<file path="config.mk">
export PLATFORM = asap7
export DESIGN_NAME = csa_accum_adder
export DESIGN_NICKNAME = d
export VERILOG_FILES = /design/src/rtl/csa_pkg.sv /design/src/rtl/csa_tree.sv /design/src/rtl/csa_accum_adder.sv
export SDC_FILE = /design/constraint.sdc
export NUM_CORES = 1
export LEC_CHECK = 0
export BUFFER_PORTS_ARGS = -buffer_cell BUFx4_ASAP7_75t_R
export CAP_MARGIN = 15
export CORE_ASPECT_RATIO = 0.7
export CORE_MARGIN = 1.5
export CORE_UTILIZATION = 55
export CORNER = TC
export DETAILED_ROUTE_END_ITERATION = 8
export PLACE_DENSITY_LB_ADDON = 0.25
export SETUP_SLACK_MARGIN = 5.0
export SLEW_MARGIN = 40
export SYNTH_ARGS = -nofsm -noshare
export SYNTH_HDL_FRONTEND = slang
export SYNTH_SLANG_ARGS = --single-unit
</file>
<file path="constraint.sdc">
# times in ps, capacitances in fF
create_clock -name clk -period 490 [get_ports clk]
set_input_delay 0 -clock clk [delete_from_list [all_inputs] [get_ports clk]]
set_output_delay 0 -clock clk [all_outputs]
set_load 2 [all_outputs]
</file>
<file path="src/rtl/csa_pkg.sv">
// Shared helpers for the carry-save accumulating adder: tree sizing and operand extension.
package csa_pkg;

  // Widest operand/result the extension helper can handle.
  localparam int EXT_MAX_W = 128;

  // Number of live values left after lvl levels of 3:2 reduction, starting from n.
  function automatic int csa_count(input int n, input int lvl);
    int k;
    k = n;
    for (int i = 0; i < lvl; i++) begin
      k = k - k / 3;
    end
    return k;
  endfunction

  // Number of 3:2 levels needed to bring n values down to a pair.
  function automatic int csa_levels(input int n);
    int k;
    int l;
    k = n;
    l = 0;
    while (k > 2) begin
      k = k - k / 3;
      l++;
    end
    return l;
  endfunction

  // Extend the low w bits of op to EXT_MAX_W, replicating bit w-1 when sgn is set.
  function automatic logic [EXT_MAX_W-1:0] ext(input logic [EXT_MAX_W-1:0] op, input int w,
                                               input bit sgn);
    logic [EXT_MAX_W-1:0] r;
    r = op;
    for (int i = 0; i < EXT_MAX_W; i++) begin
      if (i >= w) r[i] = sgn & op[w-1];
    end
    return r;
  endfunction

endpackage

</file>
<file path="src/rtl/csa_tree.sv">
// Combinational N-input carry-save (Wallace) reduction down to a sum/carry pair.
// Each level compresses floor(k/3) triples with full adders and passes the rest through.
module csa_tree
  import csa_pkg::*;
#(
  parameter int WIDTH = 16,
  parameter int N     = 3
) (
  input  logic [N*WIDTH-1:0] in_flat,
  output logic [WIDTH-1:0]   s,
  output logic [WIDTH-1:0]   c
);

  localparam int LEVELS = csa_levels(N);

  // node[l][j]: j-th live value entering level l; slots beyond the live count are tied to zero.
  logic [WIDTH-1:0] node [LEVELS+1][N];

  for (genvar gi = 0; gi < N; gi++) begin : g_in
    assign node[0][gi] = in_flat[gi*WIDTH +: WIDTH];
  end

  for (genvar gl = 0; gl < LEVELS; gl++) begin : g_lvl
    localparam int K = csa_count(N, gl);
    localparam int G = K / 3;

    // Full-adder groups: sum stays in place, carry moves up one bit and the top carry is dropped.
    for (genvar gi = 0; gi < G; gi++) begin : g_fa
      assign node[gl+1][2*gi]   = node[gl][3*gi] ^ node[gl][3*gi+1] ^ node[gl][3*gi+2];
      assign node[gl+1][2*gi+1] = ((node[gl][3*gi]   & node[gl][3*gi+1]) |
                                   (node[gl][3*gi]   & node[gl][3*gi+2]) |
                                   (node[gl][3*gi+1] & node[gl][3*gi+2])) << 1;
    end

    for (genvar gi = 0; gi < K - 3*G; gi++) begin : g_pass
      assign node[gl+1][2*G+gi] = node[gl][3*G+gi];
    end

    for (genvar gi = K - G; gi < N; gi++) begin : g_zero
      assign node[gl+1][gi] = '0;
    end
  end

  assign s = node[LEVELS][0];
  assign c = node[LEVELS][1];

endmodule

</file>
<file path="src/rtl/csa_accum_adder.sv">
// Two-stage multi-operand adder: carry-save compression with an optional running
// accumulator kept in sum/carry form, followed by a single carry-propagate add.
module csa_accum_adder
  import csa_pkg::*;
#(
  parameter int W       = 16,
  parameter int NUM_OPS = 3,
  parameter int ACC_W   = W + $clog2(NUM_OPS) + 8,
  parameter int SIGNED  = 0
) (
  input  logic               clk,
  input  logic               rst,
  input  logic               IN_valid,
  output logic               OUT_inReady,
  input  logic [NUM_OPS*W-1:0] IN_ops,
  input  logic               IN_acc,
  output logic               OUT_valid,
  input  logic               IN_outReady,
  output logic [ACC_W-1:0]   OUT_sum
);

  typedef struct packed {
    logic [ACC_W-1:0] s;
    logic [ACC_W-1:0] c;
  } cs_pair_t;

  localparam int TREE_N = NUM_OPS + 2;

  logic             s1_valid_q, s1_valid_d;
  logic [ACC_W-1:0] s1_s_q, s1_s_d;
  logic [ACC_W-1:0] s1_c_q, s1_c_d;
  logic             s2_valid_q, s2_valid_d;
  logic [ACC_W-1:0] s2_sum_q, s2_sum_d;
  logic [ACC_W-1:0] acc_s_q, acc_s_d;
  logic [ACC_W-1:0] acc_c_q, acc_c_d;

  logic                    s1_adv, s2_adv, accept;
  logic [TREE_N*ACC_W-1:0] tree_in;
  logic [ACC_W-1:0]        tree_s, tree_c;
  cs_pair_t                beat_pair;

  // Operands widened to the full internal width before compression so no carry is lost.
  for (genvar gi = 0; gi < NUM_OPS; gi++) begin : g_ext
    assign tree_in[gi*ACC_W +: ACC_W] =
      ACC_W'(ext(EXT_MAX_W'(IN_ops[gi*W +: W]), W, SIGNED != 0));
  end

  // Accumulator pair joins the tree only when the beat asks to accumulate.
  assign tree_in[NUM_OPS*ACC_W +: ACC_W]     = IN_acc ? acc_s_q : '0;
  assign tree_in[(NUM_OPS+1)*ACC_W +: ACC_W] = IN_acc ? acc_c_q : '0;

  csa_tree #(
    .WIDTH(ACC_W),
    .N    (TREE_N)
  ) u_tree (
    .in_flat(tree_in),
    .s      (tree_s),
    .c      (tree_c)
  );

  // With two operands and no accumulation the operands already form a carry-save pair.
  if (NUM_OPS == 2) begin : g_bypass
    assign beat_pair = IN_acc ? cs_pair_t'{s: tree_s, c: tree_c}
                              : cs_pair_t'{s: tree_in[0 +: ACC_W], c: tree_in[ACC_W +: ACC_W]};
  end else begin : g_tree
    assign beat_pair = cs_pair_t'{s: tree_s, c: tree_c};
  end

  // Whole-pipeline stall: each stage moves when the stage ahead is empty or moving.
  always_comb begin
    s2_adv      = !s2_valid_q || IN_outReady;
    s1_adv      = !s1_valid_q || s2_adv;
    OUT_inReady = s1_adv;
    accept      = IN_valid && s1_adv;
  end

  // Next-state for both stages and the accumulator pair.
  always_comb begin
    s1_valid_d = s1_valid_q;
    s1_s_d     = s1_s_q;
    s1_c_d     = s1_c_q;
    s2_valid_d = s2_valid_q;
    s2_sum_d   = s2_sum_q;
    acc_s_d    = acc_s_q;
    acc_c_d    = acc_c_q;
    if (s2_adv) begin
      s2_valid_d = s1_valid_q;
      if (s1_valid_q) s2_sum_d = s1_s_q + s1_c_q;
    end
    if (s1_adv) begin
      s1_valid_d = accept;
    end
    if (accept) begin
      s1_s_d  = beat_pair.s;
      s1_c_d  = beat_pair.c;
      acc_s_d = beat_pair.s;
      acc_c_d = beat_pair.c;
    end
  end

  // Pipeline and accumulator registers, cleared by synchronous reset.
  always_ff @(posedge clk) begin
    if (rst) begin
      s1_valid_q <= 1'b0;
      s1_s_q     <= '0;
      s1_c_q     <= '0;
      s2_valid_q <= 1'b0;
      s2_sum_q   <= '0;
      acc_s_q    <= '0;
      acc_c_q    <= '0;
    end else begin
      s1_valid_q <= s1_valid_d;
      s1_s_q     <= s1_s_d;
      s1_c_q     <= s1_c_d;
      s2_valid_q <= s2_valid_d;
      s2_sum_q   <= s2_sum_d;
      acc_s_q    <= acc_s_d;
      acc_c_q    <= acc_c_d;
    end
  end

  assign OUT_valid = s2_valid_q;
  assign OUT_sum   = s2_sum_q;

endmodule

</file>
# --- Word-level counts from Yosys, hierarchy flattened ---
# Cells that the tools add are included.
word_totals:
  reg_bits: 79
  inputBits: 53
  out_inout_bits: 28
  wordCells: 35
op_classes:
  add_sub_neg: 1
  n_mux: 2
  bitwise_logic: 21
  n_reduce_logical: 6
op_table:
  columns: ["cell", "count"]
  rows:
  - ["$and 25x25->25", 6]
  - ["$or 25x25->25", 5]
  - ["$xor 26x26->26", 4]
  - ["$mux 26", 2]
  - ["$and 16x16->16", 3]
  - ["$xor 16x16->16", 2]
  - ["$add 26x26->26", 1]
  - ["$or 25x16->25", 1]
  - ["$logic_not 1->1", 2]
  - ["$logic_or 1x1->1", 2]
  - ["$reduce_and 2->1", 1]
  - ["$logic_and 1x1->1", 1]

# --- Logic depth before layout (Yosys ltp) ---
# Gate-level depths: netlist of the first run.
depth:
  word_depth: 9
  depth_mapped: 9

# --- By module ---
# A second synthesis of the first run with hierarchy kept.
hier_totals:
  cells_unflattened: 934
  hier_area_um2: 106.361
by_module_without_submodules:
  columns: ["module", "instances", "cells_per_inst", "area_per_inst_um2", "seq_area_each_um2"]
  rows:
  - ["csa_accum_adder", 1, 658, 81.473, 23.328]
  - ["csa_tree", 1, 276, 24.888, 0.000]

# --- Worst setup path after synthesis of the first run ---
# No wires, ideal clock.
synth_timing:
  path_kind: "reg-to-reg"
  startpoint: "register acc_c_q[2] (netlist name)"
  endpoint: "register s2_sum_q[22], in the netlist OUT_sum[22]"
  t_arrival_ps: 350.6
  path_slack_ps: 119.5
  stages_incl_launch_ff: 10
  period_less_slack_ps: 370.5
  cell_sequence: "DFFHQNx1 > NOR2x1 > FAx1 > MAJx2 > OA211x2 > OR4x1 > OA211x2 > OR4x1 > AOI21x1 > OA31x2"
synth_lines:
  columns: ["item", "line", "source"]
  rows:
  - ["to (signal assigned)", "csa_accum_adder.sv:116", "s2_sum_q <= s2_sum_d;"]
  - ["to (decl)", "csa_accum_adder.sv:33", "logic [ACC_W-1:0] s2_sum_q, s2_sum_d;"]

==> results of run 1 <==
## layer usage
metal  GRT usage (%)  part of all wire [%]
M7                 0                     0
M6                 0                     0
M5              2.04                   3.3
M4              3.50                    12
M3              15.9                    45
M2              20.8                    40
## power by group
part | switching (W) | internal (W) | leakage, nW
logic | 0.000107 | 0.000112 | 65.0
clock network | 0.0000665 | 0.0000469 | 1.71
registers | 0.0000194 | 0.000209 | 17.5
total | 0.000193 | 0.000368 | 84.2
## path summary, 6_finish.rpt
path | to | cells after the start | start | slack [ps]
setup / recovery | OUT_sum[22] | 9 | acc_c_q[2] | 100
hold / removal | s1_s_q[0] | 4 | IN_ops[32] | 4
setup reg to reg | OUT_sum[22] | 9 | acc_c_q[2] | 100
hold reg to reg | OUT_sum[19] | 1 | OUT_sum[19] | 52
## Yosys cell counts
library cell / count / area [um2]
OR4x1_ASAP7_75t_R: 11 / 1.12
BUFx2_ASAP7_75t_R: 32 / 2.33
AO22x1_ASAP7_75t_R: 1 / 0.131
OA31x2_ASAP7_75t_R: 1 / 0.219
OAI21x1_ASAP7_75t_R: 7 / 0.816
BUFx3_ASAP7_75t_R: 1 / 0.0875
AO211x2_ASAP7_75t_R: 4 / 0.933
AO31x2_ASAP7_75t_R: 1 / 0.233
NOR3x1_ASAP7_75t_R: 1 / 0.160
DFFHQNx1_ASAP7_75t_R: 78 / 22.7
OA222x2_ASAP7_75t_R: 2 / 0.350
AOI221x1_ASAP7_75t_R: 1 / 0.204
OA22x2_ASAP7_75t_R: 5 / 0.729
XOR2x2_ASAP7_75t_R: 22 / 3.53
XNOR2x1_ASAP7_75t_R: 5 / 0.875
AO21x1_ASAP7_75t_R: 21 / 1.84
AND2x2_ASAP7_75t_R: 40 / 3.50
OR5x1_ASAP7_75t_R: 3 / 0.350
XNOR2x2_ASAP7_75t_R: 20 / 3.21
NAND3x1_ASAP7_75t_R: 2 / 0.321
OR2x2_ASAP7_75t_R: 24 / 2.10
OR5x2_ASAP7_75t_R: 1 / 0.131
AO221x1_ASAP7_75t_R: 2 / 0.292
FAx1_ASAP7_75t_R: 47 / 9.59
NAND2x1_ASAP7_75t_R: 70 / 6.12
MAJx2_ASAP7_75t_R: 14 / 1.84
OA21x2_ASAP7_75t_R: 37 / 3.78
AND4x1_ASAP7_75t_R: 5 / 0.510
INVx1_ASAP7_75t_R: 134 / 5.86
NOR2x1_ASAP7_75t_R: 19 / 1.66
AND5x1_ASAP7_75t_R: 1 / 0.117
AND3x1_ASAP7_75t_R: 6 / 0.525
OA211x2_ASAP7_75t_R: 55 / 6.42
AOI21x1_ASAP7_75t_R: 9 / 1.05
OR3x1_ASAP7_75t_R: 26 / 2.27
BUFx6f_ASAP7_75t_R: 1 / 0.146
OAI22x1_ASAP7_75t_R: 5 / 0.729
## cell type report
class	count	area [um2]	share of cell area (%)
inverter	134	5.88	6.05
tap	76	2.22	2.28
sequential	78	22.7	23.4
timing repair buffer	92	9.10	9.37
multi-input combinational	468	55.7	57.3
clock inverter	3	0.219	0.225
clock buffer	13	1.30	1.34
## kinds of logic (layout without fill, tap and decap cells)
| logic type | Yosys count | after routing | share of synthesized area (%) |
|---|---|---|---|
| AOI/OAI and AO/OA | 151 | 151 | 20.4 |
| xor gates and xnor gates | 47 | 47 | 8.77 |
| adders and majority gates | 61 | 61 | 13.2 |
| buffers and inverters | 168 | 242 | 9.71 |
| DFF | 78 | 78 | 26.2 |
| and+or+nand+nor | 209 | 209 | 21.8 |
## registers in the layout (all words and copies together), names as in the netlist
| signal | flops |
|---|---|
| s1_s_q | 26 |
| OUT_sum | 26 |
| OUT_valid | 1 |
| acc_c_q | 24 |
| s1_valid_q | 1 |
## metrics by stage
| step | utilization (%) | cell area, um2 | power (W) | setup slack, ps |
|---|---|---|---|---|
| finish | 63.3 | 97.1 | 0.000561 | 100 |
| global route | 63.3 | 97.1 | 0.000581 | 90.5 |
| CTS | 63.3 | 97.1 | 0.000563 | 100 |
| detailed placement | 61.9 | 95.0 | 0.000454 | 99.8 |
| global placement | 61.9 | 95.0 | 0.000451 | 108 |
| floorplan | - | 86.8 | 0.000419 | 119 |
## tightest hold or removal path, delay by kind of cell
kind                       cells  cell delay [ps]
adders and majority gates      1               30
buffers and inverters          1               23
and+or+nand+nor                1               18
AOI/OAI and AO/OA              1               14
==> impl_metrics.toml, run 1 <==
[run_status]
run_status = "complete, no violations"

[sta]
tightest_slew_ps = 147
final.min_clock_period_ps = 390
setup_viol = 0
post-route-period-util_pct = 79.6
worst_hold_slack_ps = 3.54
highest_achievable_clock_rate_ghz = 2.56
final-hold-violation-count = 0
finalMaxSlewViolations = 0
fin_skew_ps = 4.87
relSlewSlack_pct = 54.1
totalNegativeSetupSlack_ps = 0
rsz0062_at_grt = "no"

[layout]
finalNonFillerCells = 864
antenna_cells = 0
mostFrequentLayoutCells = "133 x INVx1_ASAP7_75t_R, 89 x BUFx4_ASAP7_75t_R, 78 x DFFHQNx1_ASAP7_75t_R"
area.growth.synth_to_final_pct = 11.8
design.final.nets = 883
layout-drive-gt1-share_pct = 42.5
most_frequent_standard_cell_in_the_layout_excluding_fill_and_tap_cells = "INVx1_ASAP7_75t_R"
fillers = 808

[route]
first_pass_iters = 4
postRouteWirelength_mm = 1.66
total_number_of_vias = 6090
wl_m3_um = 746
viasPerCell = 7.05
wl_per_cell_um = 1.93
antenna_left = 0
routed-wl-m4_um = 196
route.layer.m2.wl_um = 665
drc = 0
first_iter_violations = 146

[die]
die_outline_height_um = 13.5
design.die.area_um2 = 243
placement_rows = 38
dieWidth_um = 18.0
initial_utilization_pct = 56.6
core_region_um2 = 153
io_pins = 81

[power]
irDropWorstVdd_mv = 2.67
power_density_mw_per_mm2 = 5780
leakage_nw = 84.2

[synthesis]
ys_types = 37
synth_fp_nets = 814
yosys_warnings = 1
syn_avg_cell_area_um2 = 0.122
synthesis.instances = 714
synth-seq-area-share_pct = 26.2
syn-cell-area_um2 = 86.8
ys_seq_elements = 78

[global_route]
grt_pass1_vias = 5806
grt_first_pass_wirelength_mm = 2.77
grt_overflow = 0
pin_count_of_the_biggest_net_entering_global_routing = 43
globalRouteTotalUtil_pct = 8.63

[clock_tree]
clock_tree.htree_level_count = 3
path_clk_slew_ps = 24
cts_buffer_depth = 2
root_buffer = "BUFx4_ASAP7_75t_R"
cts_buffers = 9
hold_buffers = 8
worstSkewPairLatency_ps = 66
cts_resized = 0
cts_setup_buffers = 0
clkSinkCount = 78
tritoncts_clock_tree = "done"

[worst_setup_path]
worst_path_max_delay_cell = "DFFHQNx1_ASAP7_75t_R"
setup.worst_path.class = "flip-flop to flip-flop"
worst_path_largest_cell_delay_ps = 70
setup.worst_path.end_class = "flip-flop"
critPathMaxFanout = 5
critical_path.top_delay_family = "compound AO/OA/AOI/OAI gates"
signal_arrival_time_at_the_worst_endpoint_ps = 443
critical_path_buf_inv_count = 0
critPathLaunchType = "flip-flop"
worstPathCellList = "NOR2x1 > FAx1 > MAJx2 > OA211x2 > OR4x1 > OA211x2 > OR4x1 > AOI21x1 > OA31x2"
required_time_reported_for_the_critical_path_endpoint_ps = 543

[placement]
half_perimeter_wire_length_after_detailed_placement_mm = 1.30
numPlacedInstances = 840
place.gp.congestion = 0.578
port-buffer-count = 80

[worst_hold_path]
hold_path_class = "input port to flip-flop"

[run]
max_cap_viol_count = 0
Note: power is estimated with default switching activity, not from simulation.
==> run 2: changes to the inputs <==
- clock period: 490 -> 370 ps (I/O delays scaled with it)
==> impl_metrics.toml, run 2 (same netlist as run 1, synthesis figures left out) <==
[power]
seq_power_share_pct = 37.2
p_switching_w = 0.000260
irDropWorstVdd_mv = 2.76
internal_power_w = 0.000548
clock_power_share_pct = 26.0
leakage_nw = 87.8
p_comb_share_pct = 36.8
total_power_w = 0.000808
power_density_mw_per_mm2 = 8150
netSwitchingFraction_pct = 32.2

[worst_setup_path]
worst-r2r-setup-slack_ps = 8
signal_arrival_time_at_the_worst_endpoint_ps = 415
critPathMaxFanout = 3
setup.worst_path.end_class = "flip-flop"
setup.worst_path.class = "flip-flop to flip-flop"
critPathLaunchType = "flip-flop"
regToRegStartpoint = "acc_c_q[3]"
endpoint = "OUT_sum[22]"
critPathLaunch = "acc_c_q[3]"
rr_endpoint = "OUT_sum[22]"
worst-r2r-cell-count = 9
required_time_reported_for_the_critical_path_endpoint_ps = 423

[die]
design.die.area_um2 = 243
io_pins = 81
core_region_um2 = 153
die_outline_height_um = 13.5
initial_utilization_pct = 56.6
placement_rows = 38
dieWidth_um = 18.0

[clock_tree]
clock_tree.htree_level_count = 3
tritoncts_clock_tree = "done"
clkSinkCount = 78
root_buffer = "BUFx4_ASAP7_75t_R"
cts_buffers = 9
cts_buffer_depth = 2
worstSkewPairLatency_ps = 65
path_clk_slew_ps = 26

[worst_hold_path]
hold_path_class = "input port to flip-flop"

[sta]
relSlewSlack_pct = 55.4
final.min_clock_period_ps = 362
finalMaxSlewViolations = 0
final-hold-violation-count = 0
setup_viol = 0
post-route-period-util_pct = 97.9
fin_skew_ps = 4.74
highest_achievable_clock_rate_ghz = 2.76
rsz0062_at_grt = "no"
tightest_slew_ps = 143

[layout]
most_frequent_standard_cell_in_the_layout_excluding_fill_and_tap_cells = "INVx1_ASAP7_75t_R"
layout-drive-gt1-share_pct = 43.5
area.growth.synth_to_final_pct = 14.2
final_cell_utilization_of_the_core_pct = 64.6
mostFrequentLayoutCells = "133 x INVx1_ASAP7_75t_R, 89 x BUFx4_ASAP7_75t_R, 78 x DFFHQNx1_ASAP7_75t_R"
fillers = 793
multi_input_gate_area_um2 = 55.7
design.final.nets = 897
antenna_cells = 0
layout.area.seq_um2 = 22.7

[global_route]
grt_use_m2_pct = 21.1
globalRouteTotalUtil_pct = 8.60
grt_overflow = 0
grt.busiest_layer = "M2"
grt_first_pass_wirelength_mm = 2.78
pin_count_of_the_biggest_net_entering_global_routing = 43
use_m3_pct = 16.0
globalRoutem4Util_pct = 3.00
grt_pass1_vias = 5817

[run_status]
run_status = "complete, no violations"

[route]
postRouteWirelength_mm = 1.68
antenna_left = 0
viasPerCell = 7.04
first_iter_violations = 136
drc = 0
wl_per_cell_um = 1.91
first_pass_iters = 4
total_number_of_vias = 6183

[placement]
place.gp.congestion = 0.580
half_perimeter_wire_length_after_detailed_placement_mm = 1.33
port-buffer-count = 80

[run]
max_cap_viol_count = 0
run 2: cell count changes in the layout (fill, tap and decap cells not counted):
cell	delta
BUFx3_ASAP7_75t_R	+13
BUFx24_ASAP7_75t_R	+2
INVx5_ASAP7_75t_R	+1
INVx3_ASAP7_75t_R	-2
BUFx10_ASAP7_75t_R	+1
BUFx4f_ASAP7_75t_R	-1
run 2: how the worst min path moves through the flow:
stage / start / endpoint / slack (ps) / cells past startpoint
after floorplan: IN_outReady / OUT_valid / 28 / 2
after global placement: IN_valid / s1_valid_q / 41 / 3
after detailed placement: IN_valid / s1_valid_q / 43 / 3
after CTS: IN_ops[32] / s1_s_q[0] / 0.9 / 4
after global routing: IN_ops[0] / s1_s_q[0] / 1 / 4
final: IN_ops[0] / s1_s_q[0] / 4 / 4
run 2: critical path, cell delays in order (launching register included):
cell and delay, ps:
DFFHQNx1_ASAP7_75t_R 61, INVx2_ASAP7_75t_R 20, FAx1_ASAP7_75t_R 30, MAJx2_ASAP7_75t_R 37
OA211x2_ASAP7_75t_R 36, OR4x1_ASAP7_75t_R 39, OA211x2_ASAP7_75t_R 38, OR4x1_ASAP7_75t_R 45
AOI21x1_ASAP7_75t_R 16, OA31x2_ASAP7_75t_R 28
run 2: stage by stage:
step	cells	cell area, um2	hold slack (ps)	worst slack, ps	TNS, ps
finish	878	99.2	4.13	7.89	0
global route	878	99.2	1.22	2.64	0
CTS	872	98.6	0.865	5.11	0
detailed placement	848	95.7	42.7	-1.64	-1.64
global placement	848	95.7	40.6	7.05	0
floorplan	714	86.8	27.9	4.38	0
run 2: per-layer routing:
metal	wire (um)	vias to the layer above
M7	0	-
M6	0	0
M5	55	0
M4	187	51
M3	775	373
M2	662	3384
M1	-	2375
run 2: power groups by stage:
stage | logic [W] | clock network, W | registers, W
after floorplan | 0.000249 | 0 | 0.000306
after global placement | 0.000290 | 0 | 0.000310
after detailed placement | 0.000294 | 0 | 0.000311
after CTS | 0.000297 | 0.000212 | 0.000300
after global routing | 0.000314 | 0.000220 | 0.000302
final | 0.000297 | 0.000210 | 0.000300
run 2: final cells by class:
class                           count  area share, %
Multi-Input combinational cell    468           56.1
Sequential cell                    78           22.9
Timing Repair Buffer              106           10.4
Inverter                          134           5.93
Tap cell                           76           2.23
Clock buffer                       14           2.21
Clock inverter                      2          0.176
run 2: timing repair:
action                     CTS  global route
hold endpoints to repair    18             1
pin swaps                    0             6
hold buffers                 8             1
setup endpoints to repair    1             1
gates resized for setup      1             0
setup buffers                0             5
==> run 3: changes to the inputs <==
- SKIP_CTS_REPAIR_TIMING: not set -> 1
- SYNTH_HIERARCHICAL: not set -> 1
- SYNTH_MINIMUM_KEEP_SIZE: not set -> 0
==> impl_metrics.toml, run 3 <==
[run_status]
run_status = "complete, no violations"

[synthesis]
yosys_warnings = 33
syn_avg_cell_area_um2 = 0.114
syn-cell-area_um2 = 106
ys_dominant_reg_cell = "DFFHQNx1_ASAP7_75t_R"
synthesis.instances = 934
synth.cells.most_frequent = "278 x INVx1_ASAP7_75t_R, 80 x DFFHQNx1_ASAP7_75t_R, 74 x FAx1_ASAP7_75t_R"
synth_top_area_share_pct = 21.9
ys_seq_elements = 80
post-synth-top-area-cell = "DFFHQNx1_ASAP7_75t_R"
ys_types = 42
synth-seq-area-share_pct = 21.9
synth_area_leaders = "DFFHQNx1_ASAP7_75t_R 22%, FAx1_ASAP7_75t_R 14%, INVx1_ASAP7_75t_R 11%, OA211x2_ASAP7_75t_R 7.7%, AND2x2_ASAP7_75t_R 5.8%"
asyncSetResetFlopFracSynth_pct = 0
yosysMostFrequentCell = "INVx1_ASAP7_75t_R"

[layout]
mostFrequentLayoutCells = "277 x INVx1_ASAP7_75t_R, 89 x BUFx4_ASAP7_75t_R, 80 x DFFHQNx1_ASAP7_75t_R"
area.growth.synth_to_final_pct = 11.0
design.final.nets = 1149
finalNonFillerCells = 1111
most_frequent_standard_cell_in_the_layout_excluding_fill_and_tap_cells = "INVx1_ASAP7_75t_R"
antenna_cells = 0
layout-drive-gt1-share_pct = 36.7

[worst_setup_path]
critPathLaunchType = "flip-flop"
setup.worst_path.end_class = "flip-flop"
setup.worst_path.class = "flip-flop to flip-flop"
worst-r2r-cell-count = 9
required_time_reported_for_the_critical_path_endpoint_ps = 433
signal_arrival_time_at_the_worst_endpoint_ps = 413
critPathMaxFanout = 4

[global_route]
globalRouteTotalUtil_pct = 8.21
grt_first_pass_wirelength_mm = 3.14
pin_count_of_the_biggest_net_entering_global_routing = 55
grt_pass1_vias = 6533
grt_overflow = 0

[clock_tree]
clock_tree.htree_level_count = 3
worstSkewPairLatency_ps = 66
path_clk_slew_ps = 26
cts_buffer_depth = 2
tritoncts_clock_tree = "done"
root_buffer = "BUFx4_ASAP7_75t_R"
cts_buffers = 9
clkSinkCount = 80

[power]
p_switching_w = 0.000374
internal_power_w = 0.000658
netSwitchingFraction_pct = 36.2
clock_power_share_pct = 21.5
seq_power_share_pct = 32.5
leakage_nw = 97.8
power_density_mw_per_mm2 = 8740
irDropWorstVdd_mv = 6.20
p_comb_share_pct = 46.1

[worst_hold_path]
hold_path_class = "input port to flip-flop"
min_delay_path_depth = 5

[route]
postRouteWirelength_mm = 1.88
viasPerCell = 6.48
drc = 0
antenna_left = 0
total_number_of_vias = 7198
first_pass_iters = 3
wl_per_cell_um = 1.70
first_iter_violations = 251

[placement]
port-buffer-count = 80
half_perimeter_wire_length_after_detailed_placement_mm = 1.52
place.gp.congestion = 0.561
numPlacedInstances = 1090

[run]
max_cap_viol_count = 0

[sta]
rsz0062_at_grt = "no"
fin_skew_ps = 4.42
relSlewSlack_pct = 44.3
post-route-period-util_pct = 94.5
finalMaxSlewViolations = 0
setup_viol = 0
highest_achievable_clock_rate_ghz = 2.86
final.min_clock_period_ps = 350
totalNegativeSetupSlack_ps = 0
final-hold-violation-count = 0
tightest_slew_ps = 178

[die]
io_pins = 81
placement_rows = 42
die_outline_height_um = 14.6
core_region_um2 = 188
design.die.area_um2 = 287
initial_utilization_pct = 56.6
dieWidth_um = 19.6
run 3: cell types whose count changed in the layout (fill, tap and decap cells not counted), sizes merged, moves of 15 or more:
cell   previous run  this run
TIELO             0        31
FA               47        74
AO21             21        57
OA211            55        70
NAND2            70        41
AND2             40        70
OR3              26        11
INV             136       281
BUF             120       105
run 3: power by group through the flow:
stage          combinational [W]  clock, W  sequential [W]
2_1_floorplan           0.000425         0        0.000337
3_3_place_gp            0.000472         0        0.000346
3_5_place_dp            0.000474         0        0.000346
4_1_cts                 0.000475  0.000223        0.000336
5_1_grt                 0.000502  0.000231        0.000338
6_report                0.000475  0.000221        0.000335
run 3: critical path: stages (launching register included):
cell and delay [ps]:
DFFHQNx1_ASAP7_75t_R 69, NOR2x1_ASAP7_75t_R 21, FAx1_ASAP7_75t_R 29, MAJx2_ASAP7_75t_R 39, OA221x2_ASAP7_75t_R 36, OR3x1_ASAP7_75t_R 32
OA221x2_ASAP7_75t_R 40, OA21x2_ASAP7_75t_R 28, XNOR2x1_ASAP7_75t_R 19, OA211x2_ASAP7_75t_R 31
run 3: final cells by class:
cell class / count / area (um2)
clock inverters: 3 / 0.277
clock buffers: 13 / 2.20
tie cells: 31 / 1.36
repair buffers: 92 / 9.14
inverters: 278 / 12.2
fillers: 1027 / 69.9
multi-input cells: 530 / 67.1
flip-flops and latches: 80 / 23.3
well taps: 84 / 2.45
run 3: cell families (layout without fill, tap and decap cells):
logic type,after synthesis,after routing,share of synthesized area [%]
buffers and inverters,322,386,14.9
AOI/OAI and AO/OA,199,199,22.0
adders and majority gates,91,91,16.3
DFF,80,80,21.9
other,2,31,0.0822
xor gates and xnor gates,62,62,9.49
and+or+nand+nor,178,178,15.3
run 3: final timing paths:
path,slack [ps],from,end
setup / recovery,20,acc_c_q[0],OUT_sum[14]
hold / removal,5,rst,OUT_sum[12]
setup reg to reg,20,acc_c_q[0],OUT_sum[14]
hold reg to reg,53,OUT_sum[21],OUT_sum[21]
run 3: layer usage:
metal / wire (um) / global-route usage, %
M2: 881 / 23.0
M3: 746 / 12.8
M4: 212 / 2.64
M5: 44 / 2.09
M6: 0 / 0
M7: 0 / 0
run 3: stage by stage:
stage | utilization [%] | worst slack (ps) | hold slack (ps) | power (W) | instance area [um2]
finish | 62.8 | 20.3 | 4.75 | 0.00103 | 118
global route | 62.8 | 11.1 | 2.09 | 0.00107 | 118
CTS | 62.6 | 19.7 | -50.5 | 0.00103 | 118
detailed placement | 61.3 | 24.0 | 25.7 | 0.000820 | 115
global placement | 61.3 | 27.7 | 25.9 | 0.000817 | 115
floorplan | - | 37.4 | -5.29 | 0.000762 | 108
